This design was run with a modified .lib file in place of the original IHP SG13G2 PDK's. Gate delays, capacitances and power were changed (see the excerpt below), so these are not the results of the original IHP SG13G2. The PDK's .lef, .gds and wire RC files are unchanged.

$ cat config.mk
export PLATFORM = ihp-sg13g2
export DESIGN_NAME = serial_sub_handshake
export DESIGN_NICKNAME = d
export VERILOG_FILES = /design/src/rtl/serial_sub_handshake.sv
export SDC_FILE = /design/constraint.sdc
export NUM_CORES = 1
export LEC_CHECK = 0
export BUFFER_PORTS_ARGS = -buffer_cell sg13g2_buf_1
export CORE_MARGIN = 20
export CORE_UTILIZATION = 55
export DETAILED_ROUTE_END_ITERATION = 16
export HOLD_SLACK_MARGIN = 0.03
export LIB_FILES = /design/modified/sg13g2_stdcell_typ_1p20V_25C.lib
export PLACE_DENSITY = 0.8
export SLEW_MARGIN = 0
export SYNTH_ARGS = -nofsm -noshare
export SYNTH_HDL_FRONTEND = slang
export SYNTH_SLANG_ARGS = --single-unit
$ cat constraint.sdc
create_clock -name CLK -period 0.8 [get_ports CLK]
set_input_delay 0.12 -clock CLK [delete_from_list [all_inputs] [get_ports CLK]]
set_output_delay 0.12 -clock CLK [all_outputs]
set_load 0.05 [all_outputs]
$ cat src/rtl/serial_sub_handshake.sv
`default_nettype none
// ============================================================================
// Module   : serial_sub_handshake
// Brief    : Bit-serial WIDTH-bit subtractor (O = I0 - I1), LSB first, one bit
//            per clock, with valid/ready handshakes on both sides.
//            Optional macro SERIAL_SUB_SATURATE_EN clamps underflow to zero.
// Revision : 1.0 - initial release
// ============================================================================
module serial_sub_handshake #(
  parameter int WIDTH = 8
) (
  input  logic             CLK,
  input  logic             ASYNCRESETN,
  input  logic             I_VALID,
  output logic             I_READY,
  input  logic [WIDTH-1:0] I0,
  input  logic [WIDTH-1:0] I1,
  output logic             O_VALID,
  input  logic             O_READY,
  output logic [WIDTH-1:0] O,
  output logic             BORROW
);

  localparam int CNT_W = $clog2(WIDTH + 1);
  localparam logic [CNT_W-1:0] c_cnt_last = CNT_W'(WIDTH - 1);
  localparam logic [CNT_W-1:0] c_cnt_one  = CNT_W'(1);

  typedef enum logic [1:0] {
    ST_IDLE = 2'd0,
    ST_RUN  = 2'd1,
    ST_DONE = 2'd2
  } state_t;

  state_t           r_state;
  state_t           w_state_next;
  logic [WIDTH-1:0] r_a;
  logic [WIDTH-1:0] r_b;
  logic [WIDTH-2:0] r_res;
  logic [WIDTH-1:0] r_o;
  logic             r_br;
  logic             r_borrow;
  logic [CNT_W-1:0] r_cnt;

  logic             w_d;
  logic             w_br_next;
  logic             w_last;
  logic [WIDTH-1:0] w_res_shift;
  logic [WIDTH-1:0] w_o_load;

  // Full-subtractor bit slice on the current LSBs and the borrow flop.
  assign w_d         = r_a[0] ^ r_b[0] ^ r_br;
  assign w_br_next   = (~r_a[0] & r_b[0]) | (~r_a[0] & r_br) | (r_b[0] & r_br);
  assign w_last      = (r_cnt == c_cnt_last);
  // Difference bits enter at the MSB; after WIDTH shifts bit 0 holds the LSB.
  assign w_res_shift = {w_d, r_res};

`ifdef SERIAL_SUB_SATURATE_EN
  assign w_o_load = w_br_next ? '0 : w_res_shift;
`else
  assign w_o_load = w_res_shift;
`endif

  always_comb begin
    w_state_next = r_state;
    case (r_state)
      ST_IDLE: if (I_VALID) w_state_next = ST_RUN;
      ST_RUN:  if (w_last)  w_state_next = ST_DONE;
      ST_DONE: if (O_READY) w_state_next = ST_IDLE;
      default: w_state_next = ST_IDLE;
    endcase
  end

  always_ff @(posedge CLK or negedge ASYNCRESETN) begin
    if (!ASYNCRESETN) begin
      r_state <= ST_IDLE;
    end else begin
      r_state <= w_state_next;
    end
  end

  always_ff @(posedge CLK or negedge ASYNCRESETN) begin
    if (!ASYNCRESETN) begin
      r_a      <= '0;
      r_b      <= '0;
      r_res    <= '0;
      r_br     <= 1'b0;
      r_cnt    <= '0;
      r_o      <= '0;
      r_borrow <= 1'b0;
    end else begin
      case (r_state)
        ST_IDLE: begin
          if (I_VALID) begin
            r_a   <= I0;
            r_b   <= I1;
            r_res <= '0;
            r_br  <= 1'b0;
            r_cnt <= '0;
          end
        end
        ST_RUN: begin
          r_a   <= {1'b0, r_a[WIDTH-1:1]};
          r_b   <= {1'b0, r_b[WIDTH-1:1]};
          r_res <= w_res_shift[WIDTH-1:1];
          r_br  <= w_br_next;
          r_cnt <= r_cnt + c_cnt_one;
          if (w_last) begin
            r_o      <= w_o_load;
            r_borrow <= w_br_next;
          end
        end
        default: begin
          // DONE: result registers hold until the consumer accepts.
        end
      endcase
    end
  end

  assign I_READY = (r_state == ST_IDLE);
  assign O_VALID = (r_state == ST_DONE);
  assign O       = r_o;
  assign BORROW  = r_borrow;

endmodule
`default_nettype wire
$ cat ihp-sg13g2_excerpts/config.mk
# From ihp-sg13g2/config.mk (excerpt)
# The design's config.mk overrides what is set with ?=.
export DONT_USE_CELLS += \
sg13g2_lgcp_1 \
sg13g2_sighold \
sg13g2_slgcp_1 \
sg13g2_dfrbp_2
export MIN_ROUTING_LAYER    ?= Metal2
export MAX_ROUTING_LAYER    ?= Metal5
$ cat ihp-sg13g2_excerpts/tech.lef
# From ihp-sg13g2/lef/sg13g2_tech.lef (excerpt)
LAYER Metal2
  TYPE ROUTING ;
  DIRECTION VERTICAL ;
  PITCH 0.48 ;
  WIDTH 0.20 ;
END Metal2
LAYER Metal3
  TYPE ROUTING ;
  DIRECTION HORIZONTAL ;
  PITCH 0.42 ;
  WIDTH 0.20 ;
END Metal3
LAYER Metal4
  TYPE ROUTING ;
  DIRECTION VERTICAL ;
  PITCH 0.48 ;
  WIDTH 0.20 ;
END Metal4
LAYER Metal5
  TYPE ROUTING ;
  DIRECTION HORIZONTAL ;
  PITCH 0.42 ;
  WIDTH 0.20 ;
END Metal5
# From ihp-sg13g2/lef/sg13g2_stdcell.lef (excerpt)
SITE CoreSite
  CLASS CORE ;
  SIZE 0.48 BY 3.78 ;
END CoreSite
$ cat ihp-sg13g2_excerpts/setRC.tcl
# From ihp-sg13g2/setRC.tcl (excerpt)
# kohm/um and pF/um, for estimates until the routed wires are extracted.
set_layer_rc -layer Metal2 -resistance 2.53519E-03 -capacitance 1.69121E-04
set_layer_rc -layer Metal3 -resistance 1.54329E-03 -capacitance 1.82832E-04
set_layer_rc -layer Metal4 -resistance 6.31424E-04 -capacitance 1.66454E-04
set_layer_rc -layer Metal5 -resistance 6.84051E-04 -capacitance 8.57431E-05
set_wire_rc -signal -resistance 2.07259E-03 -capacitance 1.73072E-04
set_wire_rc -clock -resistance 2.48603E-03 -capacitance 1.44812E-04
$ cat ihp-sg13g2_excerpts/modified/cells.lib
/* Modified .lib (not the original IHP SG13G2 values) */
/* An excerpt, not the whole library; the values are the modified ones that the flow read. It holds,
   for a selection of cell families, the type with the most total area after synthesis of run 1.
   Some cells of the worst setup path after layout of run 1 are included. Some of that path's arcs
   have their delay table, with only the index points near the path's slews and loads. Where several
   tables fit an arc's edges, the slowest sets its delay; tables that set no delay on this path are
   left out. Further tables are examples, with their first few index points only. Everything else is
   left out. */
/* /design/modified/sg13g2_stdcell_typ_1p20V_25C.lib (modified) */
library (sg13g2_stdcell_typ_1p20V_25C) {
  delay_model : table_lookup;
  capacitive_load_unit (1,pf);
  leakage_power_unit : "1pW";
  time_unit : "1ns";
  voltage_unit : "1V";
  nom_voltage : 1.2;
  power_lut_template (POWER_7x7ds1) {
    variable_1 : input_transition_time;
    variable_2 : total_output_net_capacitance;
  }
  lu_table_template (TIMING_DELAY_7x7ds1) {
    variable_1 : input_net_transition;
    variable_2 : total_output_net_capacitance;
  }
  power_lut_template (passive_POWER_7x1ds1) {
    variable_1 : input_transition_time;
  }
  cell (sg13g2_a22oi_1) {
    area : 10.8486;
    cell_leakage_power : 87.485;
    pin (Y) {
      direction : "output";
      function : "!((A1*A2)+(B1*B2))";
      timing () {
        related_pin : "A2";
        timing_sense : negative_unate;
        timing_type : combinational;
        when : "(A1 * B1)";
        cell_fall (TIMING_DELAY_7x7ds1) {
          index_1 ("0.0186, 0.0966");
          index_2 ("0.001, 0.0234");
          values ( \
            "0.0372544, 0.110381", \
            "0.0604997, 0.139127" \
          );
        }
      }
      internal_power () {
        related_pin : "B2";
        rise_power (POWER_7x7ds1) {
          index_1 ("0.0186, 0.0966, 0.174");
          index_2 ("0.001, 0.0234");
          values ( \
            "0.00191554, 0.00209642", \
            "0.00171952, 0.00192904", \
            "0.00175831, 0.00191467" \
          );
        }
      }
    }
    pin (A1) {
      direction : "input";
      capacitance : 0.00381744;
      rise_capacitance : 0.0037891;
      fall_capacitance : 0.00384578;
    }
    pin (A2) {
      direction : "input";
      capacitance : 0.0038077;
      rise_capacitance : 0.00387088;
      fall_capacitance : 0.00374453;
    }
    pin (B1) {
      direction : "input";
      capacitance : 0.00373658;
      rise_capacitance : 0.00390531;
      fall_capacitance : 0.00356786;
    }
    pin (B2) {
      direction : "input";
      capacitance : 0.00370893;
      rise_capacitance : 0.00378691;
      fall_capacitance : 0.00363096;
    }
  }
  cell (sg13g2_buf_1) {
    area : 7.2576;
    pin (X) {
      direction : "output";
      function : "A";
      timing () {
        related_pin : "A";
        timing_sense : positive_unate;
        timing_type : combinational;
        cell_rise (TIMING_DELAY_7x7ds1) {
          index_1 ("0.0966, 0.174");
          index_2 ("0.001, 0.0234, 0.039, 0.0648");
          values ( \
            "0.0481251, 0.0865522, 0.111867, 0.15352", \
            "0.060197, 0.0990518, 0.124319, 0.166042" \
          );
        }
        cell_fall (TIMING_DELAY_7x7ds1) {
          index_1 ("0.0186, 0.0966");
          index_2 ("0.001, 0.0234, 0.039");
          values ( \
            "0.030565, 0.0625768, 0.0828089", \
            "0.0495792, 0.0824389, 0.102709" \
          );
        }
      }
    }
    pin (A) {
      direction : "input";
      capacitance : 0.00215022;
      rise_capacitance : 0.00217809;
      fall_capacitance : 0.00212235;
    }
  }
  cell (sg13g2_buf_2) {
    area : 9.072;
    pin (X) {
      direction : "output";
      function : "A";
      timing () {
        related_pin : "A";
        timing_sense : positive_unate;
        timing_type : combinational;
        cell_rise (TIMING_DELAY_7x7ds1) {
          index_1 ("0.0186, 0.0966");
          index_2 ("0.001, 0.0468, 0.078");
          values ( \
            "0.0325196, 0.0731972, 0.0985809", \
            "0.0542349, 0.0955393, 0.120895" \
          );
        }
      }
    }
    pin (A) {
      direction : "input";
      capacitance : 0.0024883;
      rise_capacitance : 0.00252985;
      fall_capacitance : 0.00244674;
    }
  }
  cell (sg13g2_buf_4) {
    area : 14.5152;
    cell_leakage_power : 249.642;
    pin (X) {
      direction : "output";
      function : "A";
    }
    pin (A) {
      direction : "input";
      capacitance : 0.00351704;
      rise_capacitance : 0.00366624;
      fall_capacitance : 0.00336785;
    }
  }
  cell (sg13g2_dfrbpq_1) {
    area : 48.9888;
    cell_leakage_power : 229.732;
    pin (Q) {
      direction : "output";
      function : "IQ";
      timing () {
        related_pin : "CLK";
        timing_sense : non_unate;
        timing_type : rising_edge;
        cell_fall (TIMING_DELAY_7x7ds1) {
          index_1 ("0.0186, 0.0966");
          index_2 ("0.001, 0.0234");
          values ( \
            "0.0771425, 0.104559", \
            "0.095947, 0.123426" \
          );
        }
      }
    }
    pin (CLK) {
      direction : "input";
      capacitance : 0.00238192;
      rise_capacitance : 0.00255364;
      fall_capacitance : 0.00218159;
      internal_power () {
        rise_power (passive_POWER_7x1ds1) {
          index_1 ("0.0186, 0.0966");
          values ( \
            "0.0110468, 0.0106605" \
          );
        }
      }
    }
    pin (D) {
      direction : "input";
      capacitance : 0.00122087;
      rise_capacitance : 0.0012122;
      fall_capacitance : 0.00122956;
    }
    pin (RESET_B) {
      direction : "input";
      capacitance : 0.00437453;
      rise_capacitance : 0.00438307;
      fall_capacitance : 0.00436741;
    }
    ff (IQ,IQN) {
      clear : "RESET_B'";
      clocked_on : "CLK";
      next_state : "D";
    }
  }
  cell (sg13g2_inv_1) {
    area : 5.4432;
    cell_leakage_power : 34.0217;
    pin (Y) {
      direction : "output";
      function : "!(A)";
      timing () {
        related_pin : "A";
        timing_sense : negative_unate;
        timing_type : combinational;
        cell_rise (TIMING_DELAY_7x7ds1) {
          index_1 ("0.0186, 0.0966");
          index_2 ("0.001, 0.0234, 0.039");
          values ( \
            "0.0123388, 0.0509381, 0.0768822", \
            "0.0239, 0.0764274, 0.103405" \
          );
        }
      }
    }
    pin (A) {
      direction : "input";
      capacitance : 0.0029248;
      rise_capacitance : 0.00297758;
      fall_capacitance : 0.00287202;
    }
  }
  cell (sg13g2_mux2_1) {
    area : 18.144;
    cell_leakage_power : 150.267;
    pin (X) {
      direction : "output";
      function : "(!S*A0)+(S*A1)";
      timing () {
        related_pin : "A0";
        timing_sense : positive_unate;
        timing_type : combinational;
        cell_rise (TIMING_DELAY_7x7ds1) {
          index_1 ("0.0186, 0.0966, 0.174");
          index_2 ("0.001, 0.0234, 0.039");
          values ( \
            "0.0381036, 0.0721638, 0.0935728", \
            "0.0552318, 0.0894524, 0.110908", \
            "0.0668874, 0.101539, 0.123063" \
          );
        }
      }
      internal_power () {
        related_pin : "S";
        rise_power (POWER_7x7ds1) {
          index_1 ("0.0186, 0.0966");
          index_2 ("0.001, 0.0234, 0.039");
          values ( \
            "0.0058999, 0.00614729, 0.00616517", \
            "0.00584053, 0.00607537, 0.00611333" \
          );
        }
      }
    }
    pin (A0) {
      direction : "input";
      capacitance : 0.00272494;
      rise_capacitance : 0.00276655;
      fall_capacitance : 0.00268332;
    }
    pin (A1) {
      direction : "input";
      capacitance : 0.00282692;
      rise_capacitance : 0.00286836;
      fall_capacitance : 0.00278547;
    }
    pin (S) {
      direction : "input";
      capacitance : 0.0049493;
      rise_capacitance : 0.00499466;
      fall_capacitance : 0.00490395;
    }
  }
  cell (sg13g2_nand2_1) {
    area : 7.2576;
    cell_leakage_power : 41.4353;
    pin (Y) {
      direction : "output";
      function : "!(A*B)";
      timing () {
        related_pin : "A";
        timing_sense : negative_unate;
        timing_type : combinational;
        cell_rise (TIMING_DELAY_7x7ds1) {
          index_1 ("0.0186, 0.0966, 0.174");
          index_2 ("0.001, 0.0234");
          values ( \
            "0.0152211, 0.0581964", \
            "0.0292828, 0.0867737", \
            "0.0363001, 0.109416" \
          );
        }
      }
    }
    pin (A) {
      direction : "input";
      capacitance : 0.00253962;
      rise_capacitance : 0.00257632;
      fall_capacitance : 0.00250291;
    }
    pin (B) {
      direction : "input";
      capacitance : 0.00262075;
      rise_capacitance : 0.00272451;
      fall_capacitance : 0.00251698;
    }
  }
  cell (sg13g2_nor2_1) {
    area : 7.2576;
    cell_leakage_power : 63.8511;
    pin (Y) {
      direction : "output";
      function : "!(A+B)";
      timing () {
        related_pin : "A";
        timing_sense : negative_unate;
        timing_type : combinational;
        cell_rise (TIMING_DELAY_7x7ds1) {
          index_1 ("0.0186, 0.0966, 0.174");
          index_2 ("0.001, 0.0234, 0.039");
          values ( \
            "0.020974, 0.0864585, 0.131348", \
            "0.0328053, 0.10202, 0.147061", \
            "0.039234, 0.115598, 0.161213" \
          );
        }
      }
    }
    pin (A) {
      direction : "input";
      capacitance : 0.00310149;
      rise_capacitance : 0.00307242;
      fall_capacitance : 0.00313056;
    }
    pin (B) {
      direction : "input";
      capacitance : 0.00297744;
      rise_capacitance : 0.00305263;
      fall_capacitance : 0.00290225;
    }
  }
  cell (sg13g2_o21ai_1) {
    area : 9.072;
    cell_leakage_power : 77.2504;
    pin (Y) {
      direction : "output";
      function : "!((A1+A2)*B1)";
      timing () {
        related_pin : "A1";
        timing_sense : negative_unate;
        timing_type : combinational;
        cell_rise (TIMING_DELAY_7x7ds1) {
          index_1 ("0.0186, 0.0966");
          index_2 ("0.001, 0.0234, 0.039");
          values ( \
            "0.0367628, 0.122995, 0.182041", \
            "0.0524416, 0.140818, 0.20002" \
          );
        }
      }
    }
    pin (A1) {
      direction : "input";
      capacitance : 0.00337155;
      rise_capacitance : 0.00346418;
      fall_capacitance : 0.00327892;
    }
    pin (A2) {
      direction : "input";
      capacitance : 0.0033406;
      rise_capacitance : 0.00352754;
      fall_capacitance : 0.00315366;
    }
    pin (B1) {
      direction : "input";
      capacitance : 0.00320963;
      rise_capacitance : 0.00329962;
      fall_capacitance : 0.00311964;
    }
  }
  cell (sg13g2_or2_1) {
    area : 9.072;
    cell_leakage_power : 60.8944;
    pin (X) {
      direction : "output";
      function : "(A+B)";
      timing () {
        related_pin : "A";
        timing_sense : positive_unate;
        timing_type : combinational;
        cell_rise (TIMING_DELAY_7x7ds1) {
          index_1 ("0.0186, 0.0966");
          index_2 ("0.001, 0.0234, 0.039");
          values ( \
            "0.0400204, 0.0868621, 0.1177", \
            "0.0664066, 0.11362, 0.144495" \
          );
        }
      }
    }
    pin (A) {
      direction : "input";
      capacitance : 0.00269094;
      rise_capacitance : 0.00268064;
      fall_capacitance : 0.00270123;
    }
    pin (B) {
      direction : "input";
      capacitance : 0.00250386;
      rise_capacitance : 0.00256037;
      fall_capacitance : 0.00244734;
    }
  }
  cell (sg13g2_xnor2_1) {
    area : 14.5152;
    cell_leakage_power : 89.5928;
    pin (Y) {
      direction : "output";
      function : "!(A^B)";
      timing () {
        related_pin : "A";
        timing_sense : non_unate;
        timing_type : combinational;
        cell_rise (TIMING_DELAY_7x7ds1) {
          index_1 ("0.0186, 0.0966");
          index_2 ("0.001, 0.0234");
          values ( \
            "0.0407971, 0.139811", \
            "0.0614534, 0.163937" \
          );
        }
      }
    }
    pin (A) {
      direction : "input";
      capacitance : 0.00668993;
      rise_capacitance : 0.00672943;
      fall_capacitance : 0.00665043;
    }
    pin (B) {
      direction : "input";
      capacitance : 0.00605509;
      rise_capacitance : 0.00608044;
      fall_capacitance : 0.00602974;
    }
  }
}
# results with the modified .lib
# Yosys cells after proc, flatten, opt, wreduce, memory -nomap -nowiden
# Cells that the tools add are included.
[word_totals]
regBits = 39
latchBits = 0
mem_bits_rw = 0
mem_bits_ro = 0
in_bits = 20
output_inout_bits = 11
wordCells = 42
mem_count = 0
[op_classes]
add_sub_neg = 1
n_mul = 0
div_mod_pow = 0
n_lt_le_gt_ge = 0
eq_ne = 6
shift = 0
mux = 14
n_bitwise = 8
reduce_logical = 5
[op_table]
columns = ["op", "n"]
rows = [
  ["8-bit case mux with 2 select lines", 2],
  ["8-bit two-way mux", 2],
  ["7-bit case mux with 2 select lines", 1],
  ["4-bit case mux with 2 select lines", 1],
  ["7-bit two-way mux", 1],
  ["2-bit two-way mux", 3],
  ["2-bit case mux with 3 select lines", 1],
  ["4-bit by 1-bit adder with 4-bit output (second input constant)", 1],
  ["4-bit by 3-bit == test with 1-bit output (second input constant)", 1],
  ["4-bit two-way mux", 1],
  ["2-bit != test (second input constant)", 2],
  ["2-bit AND reduction", 2],
  ["1-bit bitwise AND", 3],
  ["3-bit AND reduction", 1],
  ["2-bit by 1-bit == test with 1-bit output (second input constant)", 1],
  ["2-bit == test (second input constant)", 1],
  ["2-bit logical NOT", 1],
  ["2-bit by 1-bit != test with 1-bit output (second input constant)", 1],
  ["1-bit OR", 2],
  ["1-bit case mux with 2 select lines", 1],
  ["2-bit nonzero test", 1],
  ["1-bit XOR", 2],
  ["1-bit two-way mux", 1],
  ["1-bit inverter", 1],
]

# Logic depth before layout (Yosys ltp)
# Gate-level depths: netlist of run 1.
[logic_depth]
depth_word = 5
ltp_mapped = 7
depth_no_buf = 4

# Worst setup path after synthesis of run 1
# Ideal clock, no wire load.
[synth_timing]
path_kind = "register to register"
start = "reg r_state[1]"
end = "reg r_o[0], in the netlist O[0]"
setup_ns = 0.058
t_arrival_ns = 0.410
required_ns = 0.742
slack_ns = 0.332
stages_incl_launch_ff = 7
n_path_buf = 3
path_cell_list = "dfrbpq_1 -> buf_8 -> nand2b_1 -> buf_4 -> nor3_2 -> buf_8 -> mux2_1"
[synth_via]
elab_chain_len = 2
[synth_rtl]
columns = ["item", "line", "rtl"]
rows = [
  ["start: declaration", "34", "state_t r_state;"],
  ["start signal: assignment", "77", "r_state <= w_state_next;"],
  ["2-bit by 1-bit == test with 1-bit output", "91", "case (r_state)"],
  ["2-bit AND reduction (no line)", "-", ""],
  ["end signal: assignment", "108", "r_o <= w_o_load;"],
  ["end: declaration", "39", "logic [WIDTH-1:0] r_o;"],
]
# No other way between the ends.
# A chain may end at the register's enable or synchronous reset.

# Final worst setup path of run 1
[layout_timing]
start = "reg r_state[0]"
end = "reg r_res[6]"
[layout_via]
elab_chain_len = 3
word_cells_on_any_way = 6
[layout_rtl]
columns = ["item", "line", "rtl"]
rows = [
  ["2-bit by 1-bit == test with 1-bit output / 2-bit logical NOT (equally long branches)", "91", ""],
  ["2-bit nonzero test (no line) / 2-bit != test (equally long branches)", "-", ""],
  ["2-bit AND reduction (no line)", "-", ""],
  ["end signal: assignment", "104", "r_res <= w_res_shift[WIDTH-1:1];"],
  ["end: declaration", "38", "logic [WIDTH-2:0] r_res;"],
]
# Parallel ways exist; a longest one is shown, timed or not.

# Use of the excerpt's cells after synthesis of run 1
[synth_cells_by_type]
columns = ["lib_cell", "n", "total_area_um2"]
rows = [
  ["dfrbpq_1", 39, 1910.6],
  ["mux2_1", 37, 671.3],
  ["a22oi_1", 10, 108.5],
  ["o21ai_1", 8, 72.6],
  ["inv_1", 11, 59.9],
  ["buf_4", 4, 58.1],
  ["nor2_1", 6, 43.5],
  ["nand2_1", 5, 36.3],
  ["xnor2_1", 2, 29.0],
  ["buf_2", 2, 18.1],
  ["or2_1", 1, 9.1],
  ["types not in the excerpt (8)", 14, 174.2],
  ["total", 139, 3191.2],
]

# Cell delays on the worst setup path of the routed design of run 1
# Extracted parasitics: loads include the wires, and delays are computed at the effective capacitance, not at the whole load.
[layout_path_start]
path_kind = "register to register"
launch_clock_arrival_ns = 0.1166
[layout_path_arcs]
columns = ["lib_cell", "pins", "edge_in_out", "input_wire_delay_ns", "input_transition_ns", "load_cap_pF", "cell_delay_ns", "t_out_ns"]
rows = [
  ["dfrbpq_1", "CLK->Q", "rise->fall", 0.0000, 0.0211, 0.0204, 0.1014, 0.2181],
  ["buf_1", "A->X", "fall->fall", 0.0001, 0.0352, 0.0282, 0.0729, 0.2911],
  ["o21ai_1", "A1->Y", "fall->rise", 0.0003, 0.0542, 0.0172, 0.1068, 0.3981],
  ["buf_1", "A->X", "rise->rise", 0.0001, 0.1087, 0.0354, 0.1078, 0.5060],
  ["buf_2", "A->X", "rise->rise", 0.0005, 0.0870, 0.0467, 0.0923, 0.5988],
  ["a22oi_1", "A2->Y", "rise->fall", 0.0007, 0.0594, 0.0048, 0.0622, 0.6617],
  ["inv_1", "A->Y", "fall->rise", 0.0000, 0.0562, 0.0045, 0.0250, 0.6867],
]
[layout_capture]
t_arrival_ns = 0.6867
required_ns = 0.8610
slack_ns = 0.1743

# results with the modified .lib
==> results of run 1 <==
worst min path at each step:
| stage | start | endpoint | slack (ns) |
|---|---|---|---|
| 2_1_floorplan | r_cnt[1] | r_cnt[1] | 0.14 |
| 3_3_place_gp | r_cnt[1] | r_cnt[1] | 0.14 |
| 3_5_place_dp | O[5] | O[5] | 0.15 |
| 4_1_cts | I0[7] | r_a[7] | 0.13 |
| 5_1_grt | O_READY | r_state[1] | 0.12 |
| 6_report | O_READY | r_state[1] | 0.13 |
cells in the mapped netlist (all sizes together):
library cell	instances	area, sq um
a22oi	10	108
xnor2	2	29.0
nor3	2	25.4
mux2	37	671
inv	11	59.9
a21o	3	38.1
or2	1	9.07
nand3	1	9.07
nor2	6	43.5
nand2	5	36.3
o21ai	8	72.6
nor2b	2	18.1
dfrbpq	39	1910
buf	8	123
nand2b	3	27.2
a21oi	1	9.07
worst max-delay path, cell delays in order, from the launching register on:
cell	delay (ns)
dfrbpq_1	0.10
buf_1	0.07
o21ai_1	0.11
buf_1	0.11
buf_2	0.09
a22oi_1	0.06
inv_1	0.02
power by group:
| part | switching [mW] | internal (mW) |
|---|---|---|
| Combinational | 1.08 | 0.727 |
| Sequential | 0.357 | 3.84 |
| Clock | 0.387 | 0.341 |
registers in the layout, indices dropped and copies added (netlist names):
signal / flops
BORROW: 1
r_cnt: 4
r_state: 2
r_a: 8
r_res: 7
O: 8
r_br: 1
r_b: 8
kinds of logic after synthesis:
logic type / count (synthesis) / synth area share
xor+xnor: 2 / 0.00910
flops: 39 / 0.599
buf+inv: 19 / 0.0574
compound gates: 22 / 0.0715
mux: 37 / 0.210
simple gates: 20 / 0.0529
routing by layer:
metal	GRT usage	vias up	wire length [um]
Metal4	0	0	60
Metal2	0.136	513	2750
Metal5	0	-	0
Metal1	-	602	-
Metal3	0.0833	14	2080
layout make-up:
cell class | instances | area [sq um]
multi-input combinational | 81 | 1100
timing repair buffer | 44 | 328
fill | 277 | 1910
inverter | 11 | 59.9
sequential | 39 | 1910
clock buffer | 10 | 140
==> results.toml, run 1 <==
[worst_setup_path]
crit_required_ns = 0.86
endpoint_kind = "flip-flop"
endpoint = "r_res[6]"
ff2ff_path_depth = 6
reg2reg_slack_ns = 0.17
cp.arrival_ns = 0.69
crit_fanout = 8
rr_startpoint = "r_state[0]"
rr_endpoint = "r_res[6]"
crit_type = "reg2reg"
startpoint_type = "flip-flop"
critPathLaunch = "r_state[0]"

[route]
avgRoutedWirePerCell_um = 26.4
drc_errors = 0
drt_wl_total_um = 4880
dr.pass1.iters = 4
drt.antenna.violating_nets = 0
num_vias = 1129
first_iter_violations = 30
routed_via_density = 6.10

[clock_network]
ctsResizeCount = 0
clock-sinks = 39
cts_tree = "done"
clock_latency_ns = 0.12
cts_setup_buffers = 0
clockRootBuffer = "buf_4"
cts_buffers = 9
clk_path_buf_depth = 2
clk_pin_slew_ns = 0.02
cts_max_level = 3
holdBufCountCts = 0

[global_route]
gr-usage-all-layers = 0.0531
grt_max_degree = 9
overflow = 0
antenna_found_initial = 0
grt_pass1_wl_um = 7800
grt_pass1_vias = 1261

[placed_design]
port_buffers = 30
dp.cells = 175
dp_slack_ns = 0.196
gp_congestion = 0.521
postPlaceCellArea_sq_mm = 0.00340
dpl.hpwl_um = 3820

[floorplan]
die_x_um = 116
rows = 19
num_tap_cells = 0
num_io_pins = 31
dieHeight_um = 116
core_area_sq_mm = 0.00545
start_util = 0.586
die-area_sq_mm = 0.0135

[sta]
slew_headroom = 0.927
tns_ns = 0
setup_viol_count_final = 0
timing.hold.ws_ns = 0.130
clock.fmax_mhz = 1600
period_minus_slack_ns = 0.626
maxSlewViolCount = 0
hold_viol_final = 0
worst_clock_skew_ns = 0.00198
drv_fanout = 0
period_share = 0.782
worst_pin_slew_ns = 0.184
grt_setup_unrepaired = "false"
fin_ws_ns = 0.174

[cells_and_area]
fin_nets = 206
antenna_cells = 0
final_util = 0.649
final_cells = 185
final_cell_mix = "39 x dfrbpq_1, 39 x buf_1, 37 x mux2_1, 11 x inv_1, 10 x a22oi_1"
syn2layout_area_growth_pct = 10.8
drive_gt1_frac = 0.0865
final_cell_area_sq_mm = 0.00354

[min_path]
hold_depth = 3
hold_class = "in2reg"

[yosys]
avgSynthCellArea_sq_um = 23.0
yosysSeqAreaShare = 0.599
ys_seq_elements = 39
synth_area_sq_mm = 0.00319
syn-num-nets = 159
yosysWarnings = 1
synthDistinctLibCells = 19
syn_inst = 139

[outcome]
outcome = "completed"

[power_and_ir_drop]
ir_worst_vdd_mv = 7.35
power.total_mw = 6.73
leakagePower_nw = 66.5
powerDensity_mw_per_mm2 = 1900

[flow_run]
maxCapViolations = 0
(Power assumes the default switching activity.)
==> inputs of run 2 (changes only) <==
ABC_AREA = 1   (was default)
# results with the modified .lib
==> run 2 against run 1 <==
Effect of this change: final cell count rose by 35%; total power rose by 1.8%; critical path depth grew 1; combinational power increased by 11%; die area shrank 0.30%; clock power shrank 2%; clock-buffer cell count stayed put; register-to-register slack gained 0.08 ns; hold slack got worse by 0.032 ns; sequential power decreased by 1%; via count is 23% higher; critical path type unchanged; largest power group unchanged.
==> results.toml, run 2 <==
[yosys]
ys_top_cells_by_area = "dfrbpq_1 60%, nand2_1 11%, o21ai_1 11%"
yosysWarnings = 1
synth_flop_cell = "dfrbpq_1"
synth_compound_area_frac = 0.120
ys_seq_elements = 39
yosysSeqAreaShare = 0.601
synth_area_sq_mm = 0.00318
synthTopCellsByCount = "49 x nand2_1, 39 x dfrbpq_1, 39 x o21ai_1"
netlist.top_cell.by_area = "dfrbpq_1"
synthSimpleGateAreaFrac = 0.231
synthDistinctLibCells = 15
syn-num-nets = 218
synth-xor-area-share = 0
synth_comb_area_leader = "simple AND/OR/NAND/NOR gates"
avgSynthCellArea_sq_um = 16.0
post-synth-top-area-fraction = 0.601
synthMuxAreaShare = 0
synth.most_common_cell = "nand2_1"
syn_inst = 198

[power_and_ir_drop]
powerDensity_mw_per_mm2 = 1900
leakagePower_nw = 64.1
ir_worst_vdd_mv = 17.3

[clock_network]
cts_buffers = 9
clock_latency_ns = 0.12
cts_setup_buffers = 0
ctsResizeCount = 0
clockRootBuffer = "buf_4"
clock-sinks = 39
cts_max_level = 3
clk_pin_slew_ns = 0.02
clk_path_buf_depth = 2
holdBufCountCts = 0
cts_tree = "done"

[sta]
hold_viol_final = 0
setup_viol_count_final = 0
maxSlewViolCount = 0
period_share = 0.678
slew_headroom = 0.927
worst_pin_slew_ns = 0.182
worst_clock_skew_ns = 0.00166
clock.fmax_mhz = 1840
drv_fanout = 0
period_minus_slack_ns = 0.542
tns_ns = 0
grt_setup_unrepaired = "false"

[placed_design]
dp.cells = 240
gp_congestion = 0.533
port_buffers = 30
dpl.hpwl_um = 4040

[global_route]
grt_max_degree = 9
grt_pass1_wl_um = 8430
overflow = 0
grt_pass1_vias = 1434
antenna_found_initial = 0
gr-usage-all-layers = 0.0561

[worst_setup_path]
cp_cell_sequence = "inv_1, nor2_2, buf_1, buf_1, nand2b_1, o21ai_1, o21ai_1"
critPathTopFamily = "buffers and inverters"
endpoint_kind = "flip-flop"
crit_required_ns = 0.86
crit_fanout = 8
cp.arrival_ns = 0.60
cpMaxStageDelayCell = "dfrbpq_1"
crit_type = "reg2reg"
startpoint_type = "flip-flop"
cp_num_buf_inv = 3
cpPeakStageDelay_ns = 0.11

[floorplan]
start_util = 0.583
num_io_pins = 31
die-area_sq_mm = 0.0135
core_area_sq_mm = 0.00545
die_x_um = 116
rows = 19
dieHeight_um = 116
num_tap_cells = 0

[cells_and_area]
multi_input_comb_area_sq_mm = 0.00111
drive_gt1_frac = 0.0600
final_cells = 250
seqCellArea_sq_mm = 0.00191
antenna_cells = 0
layout_commonest_cell = "nand2_1"
fin_nets = 271
fillCellCount = 273
final_cell_mix = "49 x nand2_1, 48 x buf_1, 39 x dfrbpq_1, 39 x o21ai_1, 22 x nor2_1"
syn2layout_area_growth_pct = 13.8

[route]
avgRoutedWirePerCell_um = 20.2
routed_via_density = 5.54
num_vias = 1384
dr.pass1.iters = 3
drt_wl_total_um = 5060
first_iter_violations = 36
drt.antenna.violating_nets = 0
drc_errors = 0

[min_path]
hold_class = "in2reg"

[outcome]
outcome = "completed"

[flow_run]
maxCapViolations = 0
[run 2: changes by cell type after synthesis, sizes merged, moves of 3 or more]
cell    change
nand2      +44
a21o        -3
nand2b     +10
inv         +4
nor2       +17
o21ai      +31
a22oi      -10
mux2       -37
[run 2: where the power goes]
group	internal [mW]	switching [mW]	total, mW
combinational	0.594	1.40	1.99
sequential	3.87	0.283	4.15
clock	0.341	0.372	0.713
total	4.80	2.05	6.86
[run 2: worst paths after layout]
| check | cells after the start | end | start | slack [ns] |
|---|---|---|---|---|
| hold reg to reg | 2 | r_a[3] | r_a[3] | 0.14 |
| setup reg to reg | 7 | r_b[0] | r_state[0] | 0.26 |
| max in group asynchronous | 3 | r_cnt[3] | ASYNCRESETN | 0.48 |
| setup / recovery | 7 | r_b[0] | r_state[0] | 0.26 |
| min in group asynchronous | 1 | r_a[3] | ASYNCRESETN | 0.14 |
| hold / removal | 3 | r_b[7] | I1[7] | 0.1 |
[run 2: cell families (layout without fill, tap and decap cells)]
group / after synthesis / after routing
simple gates: 94 / 94
compound gates: 42 / 42
flops: 39 / 39
buf+inv: 23 / 75
[run 2: cell type report]
cell class / count / area share
timing repair buffer: 50 / 0.101
sequential: 39 / 0.529
inverter: 15 / 0.0231
clock buffer: 10 / 0.0387
multi-input combinational: 136 / 0.308
[run 2: tightest hold or removal path, cell delays in order]
cell,delay (ns)
buf_1,0.03
nand3_1,0.03
o21ai_1,0.02
[run 2: per-layer routing]
metal	global-route usage	vias to the layer above	wire, um
Metal5	0	-	0
Metal4	0	0	35
Metal2	0.136	601	2630
Metal3	0.0936	12	2390
Metal1	-	771	-
[run 2: metrics by stage]
| stage | setup WS, ns | util | area, sq um | total power [mW] | hold WS (ns) |
|---|---|---|---|---|---|
| 3_5_place_dp | 0.227 | 0.638 | 3470 | 6.17 | 0.140 |
| 5_1_grt | 0.189 | 0.664 | 3610 | 7.29 | 0.0943 |
| 6_report | 0.258 | 0.664 | 3610 | 6.86 | 0.0979 |
| 3_3_place_gp | 0.260 | 0.638 | 3470 | 6.07 | 0.137 |
| 4_1_cts | 0.252 | 0.664 | 3610 | 6.90 | 0.0951 |
| 2_1_floorplan | 0.377 | - | 3180 | 5.61 | 0.132 |
